## src/rtl/life_display_scanner.sv

```systemverilog
// life_display_scanner
// Reads the life board back out of the board RAM, one row at a time, and
// serialises each row onto a shift-register LED display (data/clock/latch).
// It shares the RAM with the life controller through a busy handshake and
// raises `next_o` every FRAMES_PER_GEN displayed frames to advance the board.
//
// Optional feature (macro LIFE_SCAN_CENSUS_EN): adds population_o, the number
// of live cells in the most recently completed frame.
//
// Ports:
//   clk_50MHz_i     system clock
//   rst_async_ha_i  asynchronous, active-high reset
//   enable_i        1 = scanning allowed, 0 = stop after the current row
//   row_from_ram_i  RAM read data, valid one clock after ram_addr_o
//   ctrl_busy_i     life controller currently owns the RAM
//   ram_addr_o      RAM read address (the row being fetched)
//   scan_busy_o     scanner owns the RAM (address phase in progress)
//   ser_data_o      serial cell data, MSB (bit COLS-1) first
//   ser_clk_o       serial shift clock, data stable on its rising edge
//   latch_o         one-clock pulse, shifted row becomes visible
//   row_sel_o       row currently displayed (updated on latch)
//   next_o          one-clock pulse, request the next generation
//   frame_done_o    one-clock pulse after the last row is latched
//   dbg_state_o     current FSM state encoding, for observation only
//   population_o    (census build only) live cells in the last full frame
//
// RAM handshake: the scanner only claims the RAM from REQ when ctrl_busy_i is
// low, and holds scan_busy_o through REQ-grant and ADDR. Once claimed, a rise
// of ctrl_busy_i is ignored until scan_busy_o drops; the controller waits.
module life_display_scanner #(
    parameter int ROWS           = 15,
    parameter int COLS           = 20,
    parameter int AW             = 4,
    parameter int CLK_DIV        = 4,
    parameter int FRAMES_PER_GEN = 30
) (
    input  logic            clk_50MHz_i,
    input  logic            rst_async_ha_i,
    input  logic            enable_i,
    input  logic [COLS-1:0] row_from_ram_i,
    input  logic            ctrl_busy_i,
    output logic [AW-1:0]   ram_addr_o,
    output logic            scan_busy_o,
    output logic            ser_data_o,
    output logic            ser_clk_o,
    output logic            latch_o,
    output logic [AW-1:0]   row_sel_o,
    output logic            next_o,
    output logic            frame_done_o,
    output logic [2:0]      dbg_state_o
`ifdef LIFE_SCAN_CENSUS_EN
    ,
    output logic [$clog2(ROWS*COLS+1)-1:0] population_o
`endif
);

    localparam int DW = (CLK_DIV > 1) ? $clog2(CLK_DIV) : 1;
    localparam int BW = (COLS > 1) ? $clog2(COLS) : 1;
    localparam int FW = (FRAMES_PER_GEN > 1) ? $clog2(FRAMES_PER_GEN) : 1;

    typedef enum logic [2:0] {
        S_IDLE  = 3'd0,
        S_REQ   = 3'd1,
        S_ADDR  = 3'd2,
        S_LOAD  = 3'd3,
        S_SHIFT = 3'd4,
        S_LATCH = 3'd5,
        S_FRAME = 3'd6
    } state_t;

    state_t          state_q, state_d;
    logic [AW-1:0]   row_q, row_d;
    logic [AW-1:0]   row_sel_q, row_sel_d;
    logic [FW-1:0]   frame_q, frame_d;
    logic [COLS-1:0] shreg_q, shreg_d;
    logic [DW-1:0]   div_q, div_d;
    logic [BW-1:0]   bit_q, bit_d;
    logic            sclk_q, sclk_d;

    always_ff @(posedge clk_50MHz_i or posedge rst_async_ha_i) begin
        if (rst_async_ha_i) begin
            state_q   <= S_IDLE;
            row_q     <= '0;
            row_sel_q <= '0;
            frame_q   <= '0;
            shreg_q   <= '0;
            div_q     <= '0;
            bit_q     <= '0;
            sclk_q    <= 1'b0;
        end else begin
            state_q   <= state_d;
            row_q     <= row_d;
            row_sel_q <= row_sel_d;
            frame_q   <= frame_d;
            shreg_q   <= shreg_d;
            div_q     <= div_d;
            bit_q     <= bit_d;
            sclk_q    <= sclk_d;
        end
    end

    always_comb begin
        state_d      = state_q;
        row_d        = row_q;
        row_sel_d    = row_sel_q;
        frame_d      = frame_q;
        shreg_d      = shreg_q;
        div_d        = div_q;
        bit_d        = bit_q;
        sclk_d       = sclk_q;
        scan_busy_o  = 1'b0;
        latch_o      = 1'b0;
        frame_done_o = 1'b0;
        next_o       = 1'b0;

        case (state_q)
            S_IDLE: begin
                if (enable_i) state_d = S_REQ;
            end
            S_REQ: begin
                // The address is already on ram_addr_o; claim the bus only
                // when the controller is not writing.
                if (!ctrl_busy_i) begin
                    scan_busy_o = 1'b1;
                    state_d     = S_ADDR;
                end
            end
            S_ADDR: begin
                scan_busy_o = 1'b1;
                state_d     = S_LOAD;
            end
            S_LOAD: begin
                shreg_d = row_from_ram_i;
                div_d   = '0;
                bit_d   = '0;
                sclk_d  = 1'b0;
                state_d = S_SHIFT;
            end
            S_SHIFT: begin
                // Each bit: CLK_DIV clocks low, then CLK_DIV clocks high.
                // The register advances as ser_clk falls, so ser_data is
                // stable across the whole high phase.
                if (div_q == DW'(CLK_DIV - 1)) begin
                    div_d = '0;
                    if (!sclk_q) begin
                        sclk_d = 1'b1;
                    end else begin
                        sclk_d  = 1'b0;
                        shreg_d = {shreg_q[COLS-2:0], 1'b0};
                        if (bit_q == BW'(COLS - 1)) begin
                            bit_d   = '0;
                            state_d = S_LATCH;
                        end else begin
                            bit_d = bit_q + 1'b1;
                        end
                    end
                end else begin
                    div_d = div_q + 1'b1;
                end
            end
            S_LATCH: begin
                latch_o   = 1'b1;
                row_sel_d = row_q;
                if (row_q == AW'(ROWS - 1)) begin
                    state_d = S_FRAME;
                end else begin
                    row_d   = row_q + 1'b1;
                    state_d = enable_i ? S_REQ : S_IDLE;
                end
            end
            S_FRAME: begin
                frame_done_o = 1'b1;
                row_d        = '0;
                if (frame_q == FW'(FRAMES_PER_GEN - 1)) begin
                    next_o  = 1'b1;
                    frame_d = '0;
                end else begin
                    frame_d = frame_q + 1'b1;
                end
                state_d = enable_i ? S_REQ : S_IDLE;
            end
            default: begin
                state_d = S_IDLE;
            end
        endcase
    end

    assign ram_addr_o  = row_q;
    assign row_sel_o   = row_sel_q;
    assign ser_clk_o   = sclk_q;
    assign ser_data_o  = (state_q == S_SHIFT) & shreg_q[COLS-1];
    assign dbg_state_o = state_q;

`ifdef LIFE_SCAN_CENSUS_EN
    localparam int PW = $clog2(ROWS*COLS+1);

    logic [PW-1:0] acc_q, acc_d;
    logic [PW-1:0] pop_q, pop_d;

    function automatic logic [PW-1:0] row_pop(input logic [COLS-1:0] v);
        logic [PW-1:0] n;
        n = '0;
        for (int i = 0; i < COLS; i++) n = n + PW'(v[i]);
        return n;
    endfunction

    always_comb begin
        acc_d = acc_q;
        pop_d = pop_q;
        if (state_q == S_LOAD) begin
            acc_d = acc_q + row_pop(row_from_ram_i);
        end else if (state_q == S_FRAME) begin
            // Publish the finished frame and start the next one from zero.
            pop_d = acc_q;
            acc_d = '0;
        end
    end

    always_ff @(posedge clk_50MHz_i or posedge rst_async_ha_i) begin
        if (rst_async_ha_i) begin
            acc_q <= '0;
            pop_q <= '0;
        end else begin
            acc_q <= acc_d;
            pop_q <= pop_d;
        end
    end

    assign population_o = pop_q;
`endif

endmodule
```

## config.mk

```make
export PLATFORM = asap7
export DESIGN_NAME = life_display_scanner
export DESIGN_NICKNAME = d
export VERILOG_FILES = /design/src/rtl/life_display_scanner.sv
export SDC_FILE = /design/constraint.sdc
export NUM_CORES = 1
export LEC_CHECK = 0
export BUFFER_PORTS_ARGS = -buffer_cell BUFx2_ASAP7_75t_R
export CELL_PAD_IN_SITES_DETAIL_PLACEMENT = 1
export CELL_PAD_IN_SITES_GLOBAL_PLACEMENT = 1
export CORE_ASPECT_RATIO = 0.8
export CORE_MARGIN = 1
export CORE_UTILIZATION = 25
export CORNER = TC
export CTS_CLUSTER_DIAMETER = 40
export DETAILED_ROUTE_END_ITERATION = 10
export PLACE_DENSITY_LB_ADDON = 0.1
export SYNTH_ARGS = -nofsm -noshare
export SYNTH_HDL_FRONTEND = slang
export SYNTH_SLANG_ARGS = --single-unit
```

## constraint.sdc

```tcl
# times in ps, capacitances in fF
create_clock -name clk_50MHz_i -period 295 [get_ports clk_50MHz_i]
set_input_delay 14.75 -clock clk_50MHz_i [delete_from_list [all_inputs] [get_ports clk_50MHz_i]]
set_output_delay 14.75 -clock clk_50MHz_i [all_outputs]
set_load 1 [all_outputs]
```

== Yosys cells after proc, flatten, opt, wreduce, memory -nomap -nowiden ==
Cells that the tools add are included.

* Register bits after elaboration: 44

* Add/subtract/negate cells: 4
* Eq/ne operators: 16
* Multiplexer cells: 29
* Bitwise operators: 1
* Reductions and logical operators: 7

{| class="wikitable"
|+ Operators by type and width
! operator !! count
|-
| 20-bit two-way mux || 2
|-
| 20-bit one-hot mux with 2 select lines || 1
|-
| 3-bit one-hot mux with 7 select lines || 1
|-
| 5-bit two-way mux || 4
|-
| 3-bit two-way mux || 6
|-
| 2-bit != test (second input constant) || 6
|-
| 5-bit by 1-bit adder with 5-bit output (second input constant) || 2
|-
| 5-bit equality test (second input constant) || 2
|-
| 5-bit one-hot mux with 2 select lines || 1
|-
| 3-bit equality test (second input constant) || 3
|-
| 1-bit two-way mux || 8
|-
| 4-bit one-hot mux with 2 select lines || 1
|-
| 3-bit by 2-bit equality test with 1-bit output (second input constant) || 2
|-
| 5-bit AND reduction || 1
|-
| 4-bit by 1-bit adder with 4-bit output (second input constant) || 1
|-
| 4-bit equality test (second input constant) || 1
|-
| 4-bit two-way mux || 1
|-
| 1-bit one-hot mux with 2 select lines || 2
|-
| 2-bit one-hot mux with 2 select lines || 1
|-
| 2-bit AND reduction || 2
|-
| 2-bit nonzero test || 2
|-
| 3-bit by 1-bit equality test with 1-bit output (second input constant) || 1
|-
| 3-bit logical NOT || 1
|-
| 3-bit AND reduction || 1
|-
| 4 further kinds || 4
|}

== Logic depth before layout (Yosys ltp) ==
Gate-level depths: netlist of run 1.

* Depth in word-level cells: 5
* Depth in mapped cells: 8

== Worst setup path before layout of run 1 ==
OpenSTA, ideal clock, no wires.

* Path kind: register -> register
* From: register state_q[1] (netlist: dbg_state_o[1])
* To: register shreg_q[19]
* Arrival: 236.3 ps
* Data required time: 271.0 ps
* Slack: 34.6 ps
* Cell stages (with the launch flop): 8
* Path buffers: 2
* Clock period less this slack: 260.4 ps
* Cells stage by stage: DFFASRHQNx1 BUFx6f AND2x2 NAND2x1 BUFx3 NAND2x1 OA211x2 AOI21x1

* Word-level cells in the longest chain between the ends: 3
* Elaborated cells between the ends (all ways): 7

{| class="wikitable"
|+ RTL lines
! what !! RTL line !! text
|-
| start, declared || 71 || <nowiki>state_t state_q, state_d;</nowiki>
|-
| start signal, assigned || 91 || <nowiki>state_q <= state_d;</nowiki>
|-
| 3-bit equality test or 3-bit by 2-bit equality test with 1-bit output (tied branches) || 116 || <nowiki>case (state_q)</nowiki>
|-
| 2-bit != test (no source line) or 2-bit nonzero test (tied branches) || n/a ||
|-
| 3-bit AND reduction (no source line) || n/a ||
|-
| end signal, assigned || 95 || <nowiki>shreg_q <= shreg_d;</nowiki>
|-
| end, declared || 75 || <nowiki>logic [COLS-1:0] shreg_q, shreg_d;</nowiki>
|}

Several ways; a longest one is shown, not always the timed one.
A chain may end at the register's enable or synchronous reset.

== Worst setup path after layout of run 1 ==
* From: register state_q[1] (netlist: dbg_state_o[1])
* To: output port next_o

* Word-level cells in the longest chain between the ends: 2

{| class="wikitable"
|+ RTL lines
! what !! RTL line !! text
|-
| 3-bit equality test || 116 ||
|-
| 1-bit two-way mux || 116 ||
|-
| end, declared || 48 || <nowiki>output logic next_o,</nowiki>
|}

No other way between the ends.

==> summary.md, run 1 <==
| Metric | Value |
|---|---|
| Clock skew | 3.36 ps |
| Net Sw Frac | 37.0% |
| Combinational power share | 45.2% |
| Hold_ws | roughly 0.12 ps |
| Main flop type after synthesis | DFFASRHQNx1 |
| Buffer levels on the longest clock path | 2 |
| Avg Vias per Cell | a little under 6 |
| Critical R2R Launch | dbg_state_o[2]$_DFFE_PP0P_ |
| VDD IR max | approximately 0.0029 V |
| CTS tree | built |
| Worst Reg-to-Reg Cells | 5 |
| Post-route minimum period | 287 ps |
| Sequential share of power | 41.0% |
| LEAKAGE | 32.9 nW |
| Synth Warn # | 1 |
| Count of buffers inserted at the top-level ports | 40 |
| DRC violations left | 0 |
| Slew HR | 35.9% |
| Root Driver | BUFx4 |
| Final WS setup | a little under 8 ps |
| Clock power share | a little over an eighth |
| Crit path max fanout | 3 |
| Initial Util | about a quarter |
| Yosys top cell area share | a little under half |
| Post-Syn Instances | between 200 and 250 |
| Fin nets | ~380 |
| GR Util All Layers | under 10% |
| FFs w/ async S/R, synth | 100% |
| Post-route insts no fill | 430 |
| Syn Area/Cell | between 0.1 and 0.15 um^2 |
| Area growth syn-to-layout | 28.8% |
| Final-report hold violation count | 0 |
| TritonCTS Sinks | 44 |
| Post-Place Setup Slack | 20.2 ps |
| Number of buffers created by CTS | 5 |
| Pre-antenna DRT Iters | 2 |
| Largest net degree at the start of global routing | 45 |
| Reg clk slew, reported paths | 24 ps |
| Worst EP arrival | 273 ps |
| Critical path class | flip-flop to output port |
| WP data required | around 280 ps |
| Outcome | finished clean |
| Synth area leader | DFFASRHQNx1 |
| CP max stage cell | DFFASRHQNx1 |
| Vias | between 2000 and 3000 |
| First-pass GRT wire length | 1170 um |
| Most frequent cell after synthesis | DFFASRHQNx1 |
| Synth Cell Area | 35.0 um^2 |
| Reg2reg setup slack | ~20 ps |
| Internal | roughly 0.00048 W |
| Io pins | 41 |
| Slowest stage delay, CP | approximately 64 ps |
| RSZ-0062 raised after global routing | true |
| Netlist cell types | 29 |
| Routed len/inst | between 1.5 and 2 um |
| Final setup fails | 0 |
| Final ANT Viol Nets | 0 |
| Die X-Extent | around 15 um |
| Final worst path period share | a little over nine tenths |
| Sequential area share after synthesis | between 40% and 50% |
| Fill cells | 798 |
| Max-slew violation count | 0 |
| CORE AREA | roughly 140 um^2 |
| H-Tree Depth | 2 |
| Top cells by area, synth | DFFASRHQNx1 (48%), NAND2x1 (8.3%), OA211x2 (7.7%), AOI21x1 (6.3%), OA21x2 (4.1%) |
| DIE AREA | roughly 190 um^2 |
| Fmax achieved | approximately 3500 MHz |
| Worst setup EP type | output port |
| Num rows | 38 |
| Antenna diode count | 0 |
| Hpwl dp | just under 500 um |
| Clk Latency, worst-skew pair | 57 ps |
| Cell chain of the critical path | BUFx3, OR4x1, OR2x2, OR3x1, INVx1, BUFx3 |
| Final WL | around 710 um |
| Final core utilization | ~33% |
| Routability congestion estimate | 0.500 |
| Most used cell, CP | BUFx3 |
| Reg2reg end | shreg_q[15]$_DFFE_PP0P_ |
| Total grt overflow | 0 |
| HP Class | input port to asynchronous set/reset pin |
| #FFs+latches synth | 44 |
| Placed Cells | 394 |
| Sw power | 0.000282 W |
| Pwr Density | ~17000 nW/um^2 |
| Launching element type of the critical path | flip-flop |
| Die H | about 13 um |
| Actual slew at the worst max-slew pin | 205 ps |
| Share of layout cells above drive strength 1 | about 41% |
| DRT iter0 DRCs | 53 |
| Max Cap Violations | 0 |
| Vias in the first global route | around 2500 |
| Commonest cells in the netlist | DFFASRHQNx1 (44), NAND2x1 (33), OA211x2 (23) |
-- power by group through the flow --
stage	Combinational, W	Clock [W]	Sequential (W)
final	0.000344	0.000105	0.000312
after global routing	0.000367	0.000113	0.000319
after CTS	0.000348	0.000109	0.000312
after detailed placement	0.000322	0	0.000323
after global placement	0.000320	0	0.000323
after floorplan	0.000264	0	0.000311
-- logic make-up (layout without fill, tap and decap cells) --
group           after synthesis  in the layout  synth area share, %
other cells                   1             44                0.125
simple gates                 72             72                 18.8
buf+inv                      38            112                 7.00
compound gates               80             80                 25.5
xor+xnor                      2              2                0.917
flops                        44             44                 47.7
-- flip-flops by register name, indices dropped and copies added (netlist names) --
signal / flops
dbg_state_o: 3
shreg_q: 20
row_sel_o: 4
bit_q: 5
ram_addr_o: 4
frame_q: 5
ser_clk_o: 1
div_q: 2
-- timing repair --
action                                  CTS  global route
setup buffers                             7             1
hold endpoints to repair                 20             0
hold buffers                             21             0
pin swaps                                 1             0
gates resized for setup                   0             6
endpoints found under the setup margin    3             3
-- per-layer routing --
layer / vias up / global-route usage (%) / wire length, um
M7: - / 0 / 0
M6: 0 / 0 / 0
M5: 0 / 1.72 / 28
M4: 31 / 1.39 / 29
M3: 69 / 8.67 / 320
M2: 1452 / 11.3 / 331
M1: 1005 / - / -
-- how the worst max path moves through the flow --
stage | slack (ps) | startpoint | to | depth (start not counted)
after global placement | 23 | dbg_state_o[0]$_DFFE_PP0P_ | next_o | 7
final | 8 | dbg_state_o[1]$_DFFE_PP0P_ | next_o | 6
after global routing | -6 | dbg_state_o[1]$_DFFE_PP0P_ | next_o | 6
after CTS | 0.3 | dbg_state_o[2]$_DFFE_PP0P_ | next_o | 6
after detailed placement | 20 | dbg_state_o[0]$_DFFE_PP0P_ | next_o | 7
after floorplan | 35 | dbg_state_o[1]$_DFFE_PP0P_ | shreg_q[19]$_DFFE_PP0P_ | 7
-- final cells by class --
cell class	count	area (um^2)	share of cell area, %
Clock buffer	8	0.831	1.84
Multi-Input combinational cell	154	15.9	35.4
Inverter	24	1.12	2.49
Tie cell	44	1.92	4.27
Timing Repair Buffer	80	6.36	14.1
Sequential cell	44	16.7	37.0
Tap cell	76	2.22	4.92
-- critical path: cells and delay by family, from the launching register on --
| kind | cells | cell delay [ps] |
|---|---|---|
| flops | 1 | 64 |
| simple gates | 3 | 99 |
| buf+inv | 3 | 53 |
-- metrics by stage --
step / area [um^2] / TNS, ps / power (W)
global route: 45.1 / -5.82 / 0.000799
CTS: 44.9 / 0 / 0.000768
finish: 45.1 / 0 / 0.000762
floorplan: 36.9 / 0 / 0.000575
detailed placement: 41.9 / 0 / 0.000644
global placement: 41.9 / 0 / 0.000643
-- placed cells by master, fill, tap and decap left out, drive strengths merged, types with 3 or more instances in the layout --
cell / n
AND3: 6
OA211: 23
BUF: 88
TIEHI: 44
NOR2: 6
OR3: 9
AND2: 5
AO32: 3
INV: 24
OR4: 4
OR2: 3
NAND2: 35
OAI21: 8
OA21: 14
DFFASRHQN: 44
AOI21: 19
AO21: 10
Note: power is estimated with default switching activity, not from simulation.
==> run 2, diff against run 1 <==
Settings changed: ABC_AREA set to 1.
==> run 2 against run 1 <==
Compared with the run above:
- clock skew is 0.42 ps higher
- routed wire length up 39%
- critical path type unchanged
- cell area rose by 25%
- largest power group unchanged
- critical endpoint is now ser_data_o
- final cell count up 24%
- global-route usage increased by 0.56 points
==> summary.md, run 2 <==
| Metric | Value |
|---|---|
| Total Neg Setup Slack | 0 ps (unchanged) |
| WP data required | 280 ps (about the same) |
| Pre-antenna DRT Iters | 4 (+2) |
| Reg clk slew, reported paths | 26 ps (+2 ps) |
| Outcome | finished clean |
| Fill cells | 1009 (+26%) |
| Final ANT Viol Nets | 0 (unchanged) |
| Actual slew at the worst max-slew pin | 209 ps (+4.35 ps) |
| Initial Util | 25.7% (-0.19 points) |
| Most frequent cell after synthesis | OAI21x1 |
| Commonest cells in the netlist | OAI21x1 (60), INVx1 (49), DFFASRHQNx1 (44) |
| Leading cell type in the layout, fill and taps excluded | BUFx2 |
| Final worst path period share | 96.1% (-1.3 points) |
| Count of buffers inserted at the top-level ports | 40 (unchanged) |
| Routability congestion estimate | 0.538 (+7.6%) |
| Final-report hold violation count | 0 (unchanged) |
| FFs w/ async S/R, synth | 100% (unchanged) |
| Reg2reg setup slack | 12 ps (-8 ps) |
| Worst setup EP type | output port |
| Max reg flops | 20 (unchanged) |
| Die H | 14.2 um (+12%) |
| Final setup fails | 0 (unchanged) |
| Yosys top cell area share | 36.1% (-12 points) |
| Launching element type of the critical path | flip-flop |
| Vias in the first global route | 3194 (+26%) |
| Final WS setup | 11.6 ps (+3.93 ps) |
| Fin nets | 468 (+24%) |
| Pwr Density | 19500 nW/um^2 (+15%) |
| Multi-input gate area | 25.1 um^2 (+57%) |
| Worst EP arrival | 269 ps (-4 ps) |
| Max Cap Violations | 0 (unchanged) |
| Netlist cell types | 29 (unchanged) |
| Hpwl dp | 694 um (+40%) |
| RSZ-0062 raised after global routing | false |
| Share of layout cells above drive strength 1 | 27.9% (-13 points) |
| Commonest non-fill, non-tap cells in the layout | BUFx2 (64), OAI21x1 (60), INVx1 (48) |
| Die X-Extent | 17.2 um (+13%) |
| DIE AREA | 243 um^2 (+27%) |
| Sequential area share after synthesis | 36.1% (-12 points) |
| Clk Latency, worst-skew pair | 59 ps (about the same) |
| #FFs+latches synth | 44 (unchanged) |
| Reg area | 16.7 um^2 (unchanged) |
| Hold_ws | 0.999 ps (+0.876 ps) |
| Buffer levels on the longest clock path | 2 (unchanged) |
| CTS tree | built |
| Fmax achieved | 3530 MHz (+1.4%) |
| First-pass GRT wire length | 1610 um (+37%) |
| Top cells by area, synth | DFFASRHQNx1 (36%), OAI21x1 (15%), NOR3x1 (8.3%), AOI21x1 (6.1%), NOR2x1 (5.5%) |
| Antenna diode count | 0 (unchanged) |
| Clock skew | 3.78 ps (+0.421 ps) |
| DRT iter0 DRCs | 37 (-30%) |
| Number of buffers created by CTS | 5 (unchanged) |
| Crit path max fanout | 8 (+5) |
| Post-Syn Instances | 331 (+40%) |
| Syn Area/Cell | 0.139 um^2 (-5.6%) |
| Io pins | 41 (unchanged) |
| Final WL | 986 um (+39%) |
| Area growth syn-to-layout | 22.1% |
| Final core utilization | 31.4% (-2.0 points) |
| Placed Cells | 498 (+26%) |
| Main flop type after synthesis | DFFASRHQNx1 |
| Slew HR | 34.6% (-1.4 points) |
| Post-route minimum period | 283 ps (-3.93 ps) |
| Post-Place Setup Slack | 6.07 ps (-14.1 ps) |
| Post-route insts no fill | 532 (+24%) |
| Num rows | 44 (+16%) |
| CORE AREA | 180 um^2 (+33%) |
| Synth Cell Area | 46.1 um^2 (+32%) |
| Synth Warn # | 1 (unchanged) |
| Synth area leader | DFFASRHQNx1 |
| Regs by FF count | shreg_q (20), bit_q (5), frame_q (5) |
| Max-slew violation count | 0 (unchanged) |
| Top reg by flops | shreg_q |
| DRC violations left | 0 (unchanged) |
| HP Class | input port to asynchronous set/reset pin |
| LEAKAGE | 38.9 nW (+18%) |
| VDD IR max | 0.00363 V (+26%) |
| Routed len/inst | 1.85 um (+12%) |
| Root Driver | BUFx4 |
| Largest net degree at the start of global routing | 45 (unchanged) |
| Avg Vias per Cell | 5.95 (about the same) |
| Critical path class | flip-flop to output port |
| TritonCTS Sinks | 44 (unchanged) |
| GR Util All Layers | 5.24% (+0.56 points) |
| Vias | 3165 (+24%) |
| H-Tree Depth | 2 (unchanged) |
| Total grt overflow | 0 (unchanged) |
## run 2: cell count changes after synthesis, moves of 4 or more
cell / before / now
AO21x1: 10 / 14
AOI21x1: 19 / 24
BUFx2: 5 / 10
INVx1: 21 / 49
NAND2x1: 33 / 16
NAND3x1: 0 / 8
NOR2x1: 6 / 29
NOR2x2: 0 / 13
NOR3x1: 0 / 24
OA211x2: 23 / 0
OA21x2: 14 / 2
OAI21x1: 8 / 60
OR3x1: 9 / 4
OR4x1: 4 / 0
## run 2: worst paths after layout
kind                                      endpoint  cells after the start                       start
setup / recovery                        ser_data_o                      5  dbg_state_o[2]$_DFFE_PP0P_
hold / removal              frame_q[2]$_DFFE_PP0P_                      2              rst_async_ha_i
setup reg to reg            shreg_q[7]$_DFFE_PP0P_                      7  dbg_state_o[2]$_DFFE_PP0P_
hold reg to reg               div_q[1]$_DFFE_PP0P_                      1        div_q[1]$_DFFE_PP0P_
max in group asynchronous   shreg_q[5]$_DFFE_PP0P_                      2              rst_async_ha_i
min in group clk_50MHz_i   shreg_q[12]$_DFFE_PP0P_                      6          row_from_ram_i[12]
## run 2: layer usage
| metal | GRT usage, % | wire length, um |
|---|---|---|
| M2 | 12.7 | 474 |
| M3 | 9.80 | 450 |
| M4 | 1.38 | 33 |
| M5 | 1.64 | 27 |
| M6 | 0 | 0 |
| M7 | 0 | 0 |
## run 2: cell type report
class | count | area share [%]
inverter | 54 | 4.50
tap | 88 | 4.55
sequential | 44 | 29.6
timing repair buffer | 82 | 12.0
clock buffer | 7 | 1.40
multi-input combinational | 213 | 44.5
tie | 44 | 3.41
## run 2: metrics by stage
| step | cell area (um^2) | total power, W |
|---|---|---|
| final | 56.4 | 0.00110 |
| after global routing | 56.4 | 0.00116 |
| after CTS | 55.9 | 0.00110 |
| after detailed placement | 53.3 | 0.000981 |
| after global placement | 53.3 | 0.000977 |
| after floorplan | 48.0 | 0.000880 |
## run 2: worst max-delay path: stages (launching register included)
cell	delay, ps
DFFASRHQNx1	82
INVx5	21
NAND3x2	34
BUFx4f	33
NOR2x1	12
BUFx2	21
## run 2: cells by family after synthesis
kind of cell           share of synthesized area, %
AO/OA/AOI/OAI                                  25.0
XOR/XNOR                                       1.39
buffers and inverters                          9.54
flip-flops                                     36.1
other                                        0.0948
AND/OR/NAND/NOR                                27.8
## run 2: power breakdown
| part | total (W) | switching [W] | internal, W |
|---|---|---|---|
| combinational | 0.000667 | 0.000414 | 0.000253 |
| sequential | 0.000325 | 0.0000614 | 0.000264 |
| clock | 0.000107 | 0.0000587 | 0.0000484 |
## run 2: what timing repair did
action                                  4_1_cts  5_1_grt
hold buffers                                 23        0
setup buffers                                 1        3
hold endpoints to repair                     22        0
pin swaps                                     1        1
endpoints found under the setup margin        1       22
gates resized for setup                       3        5
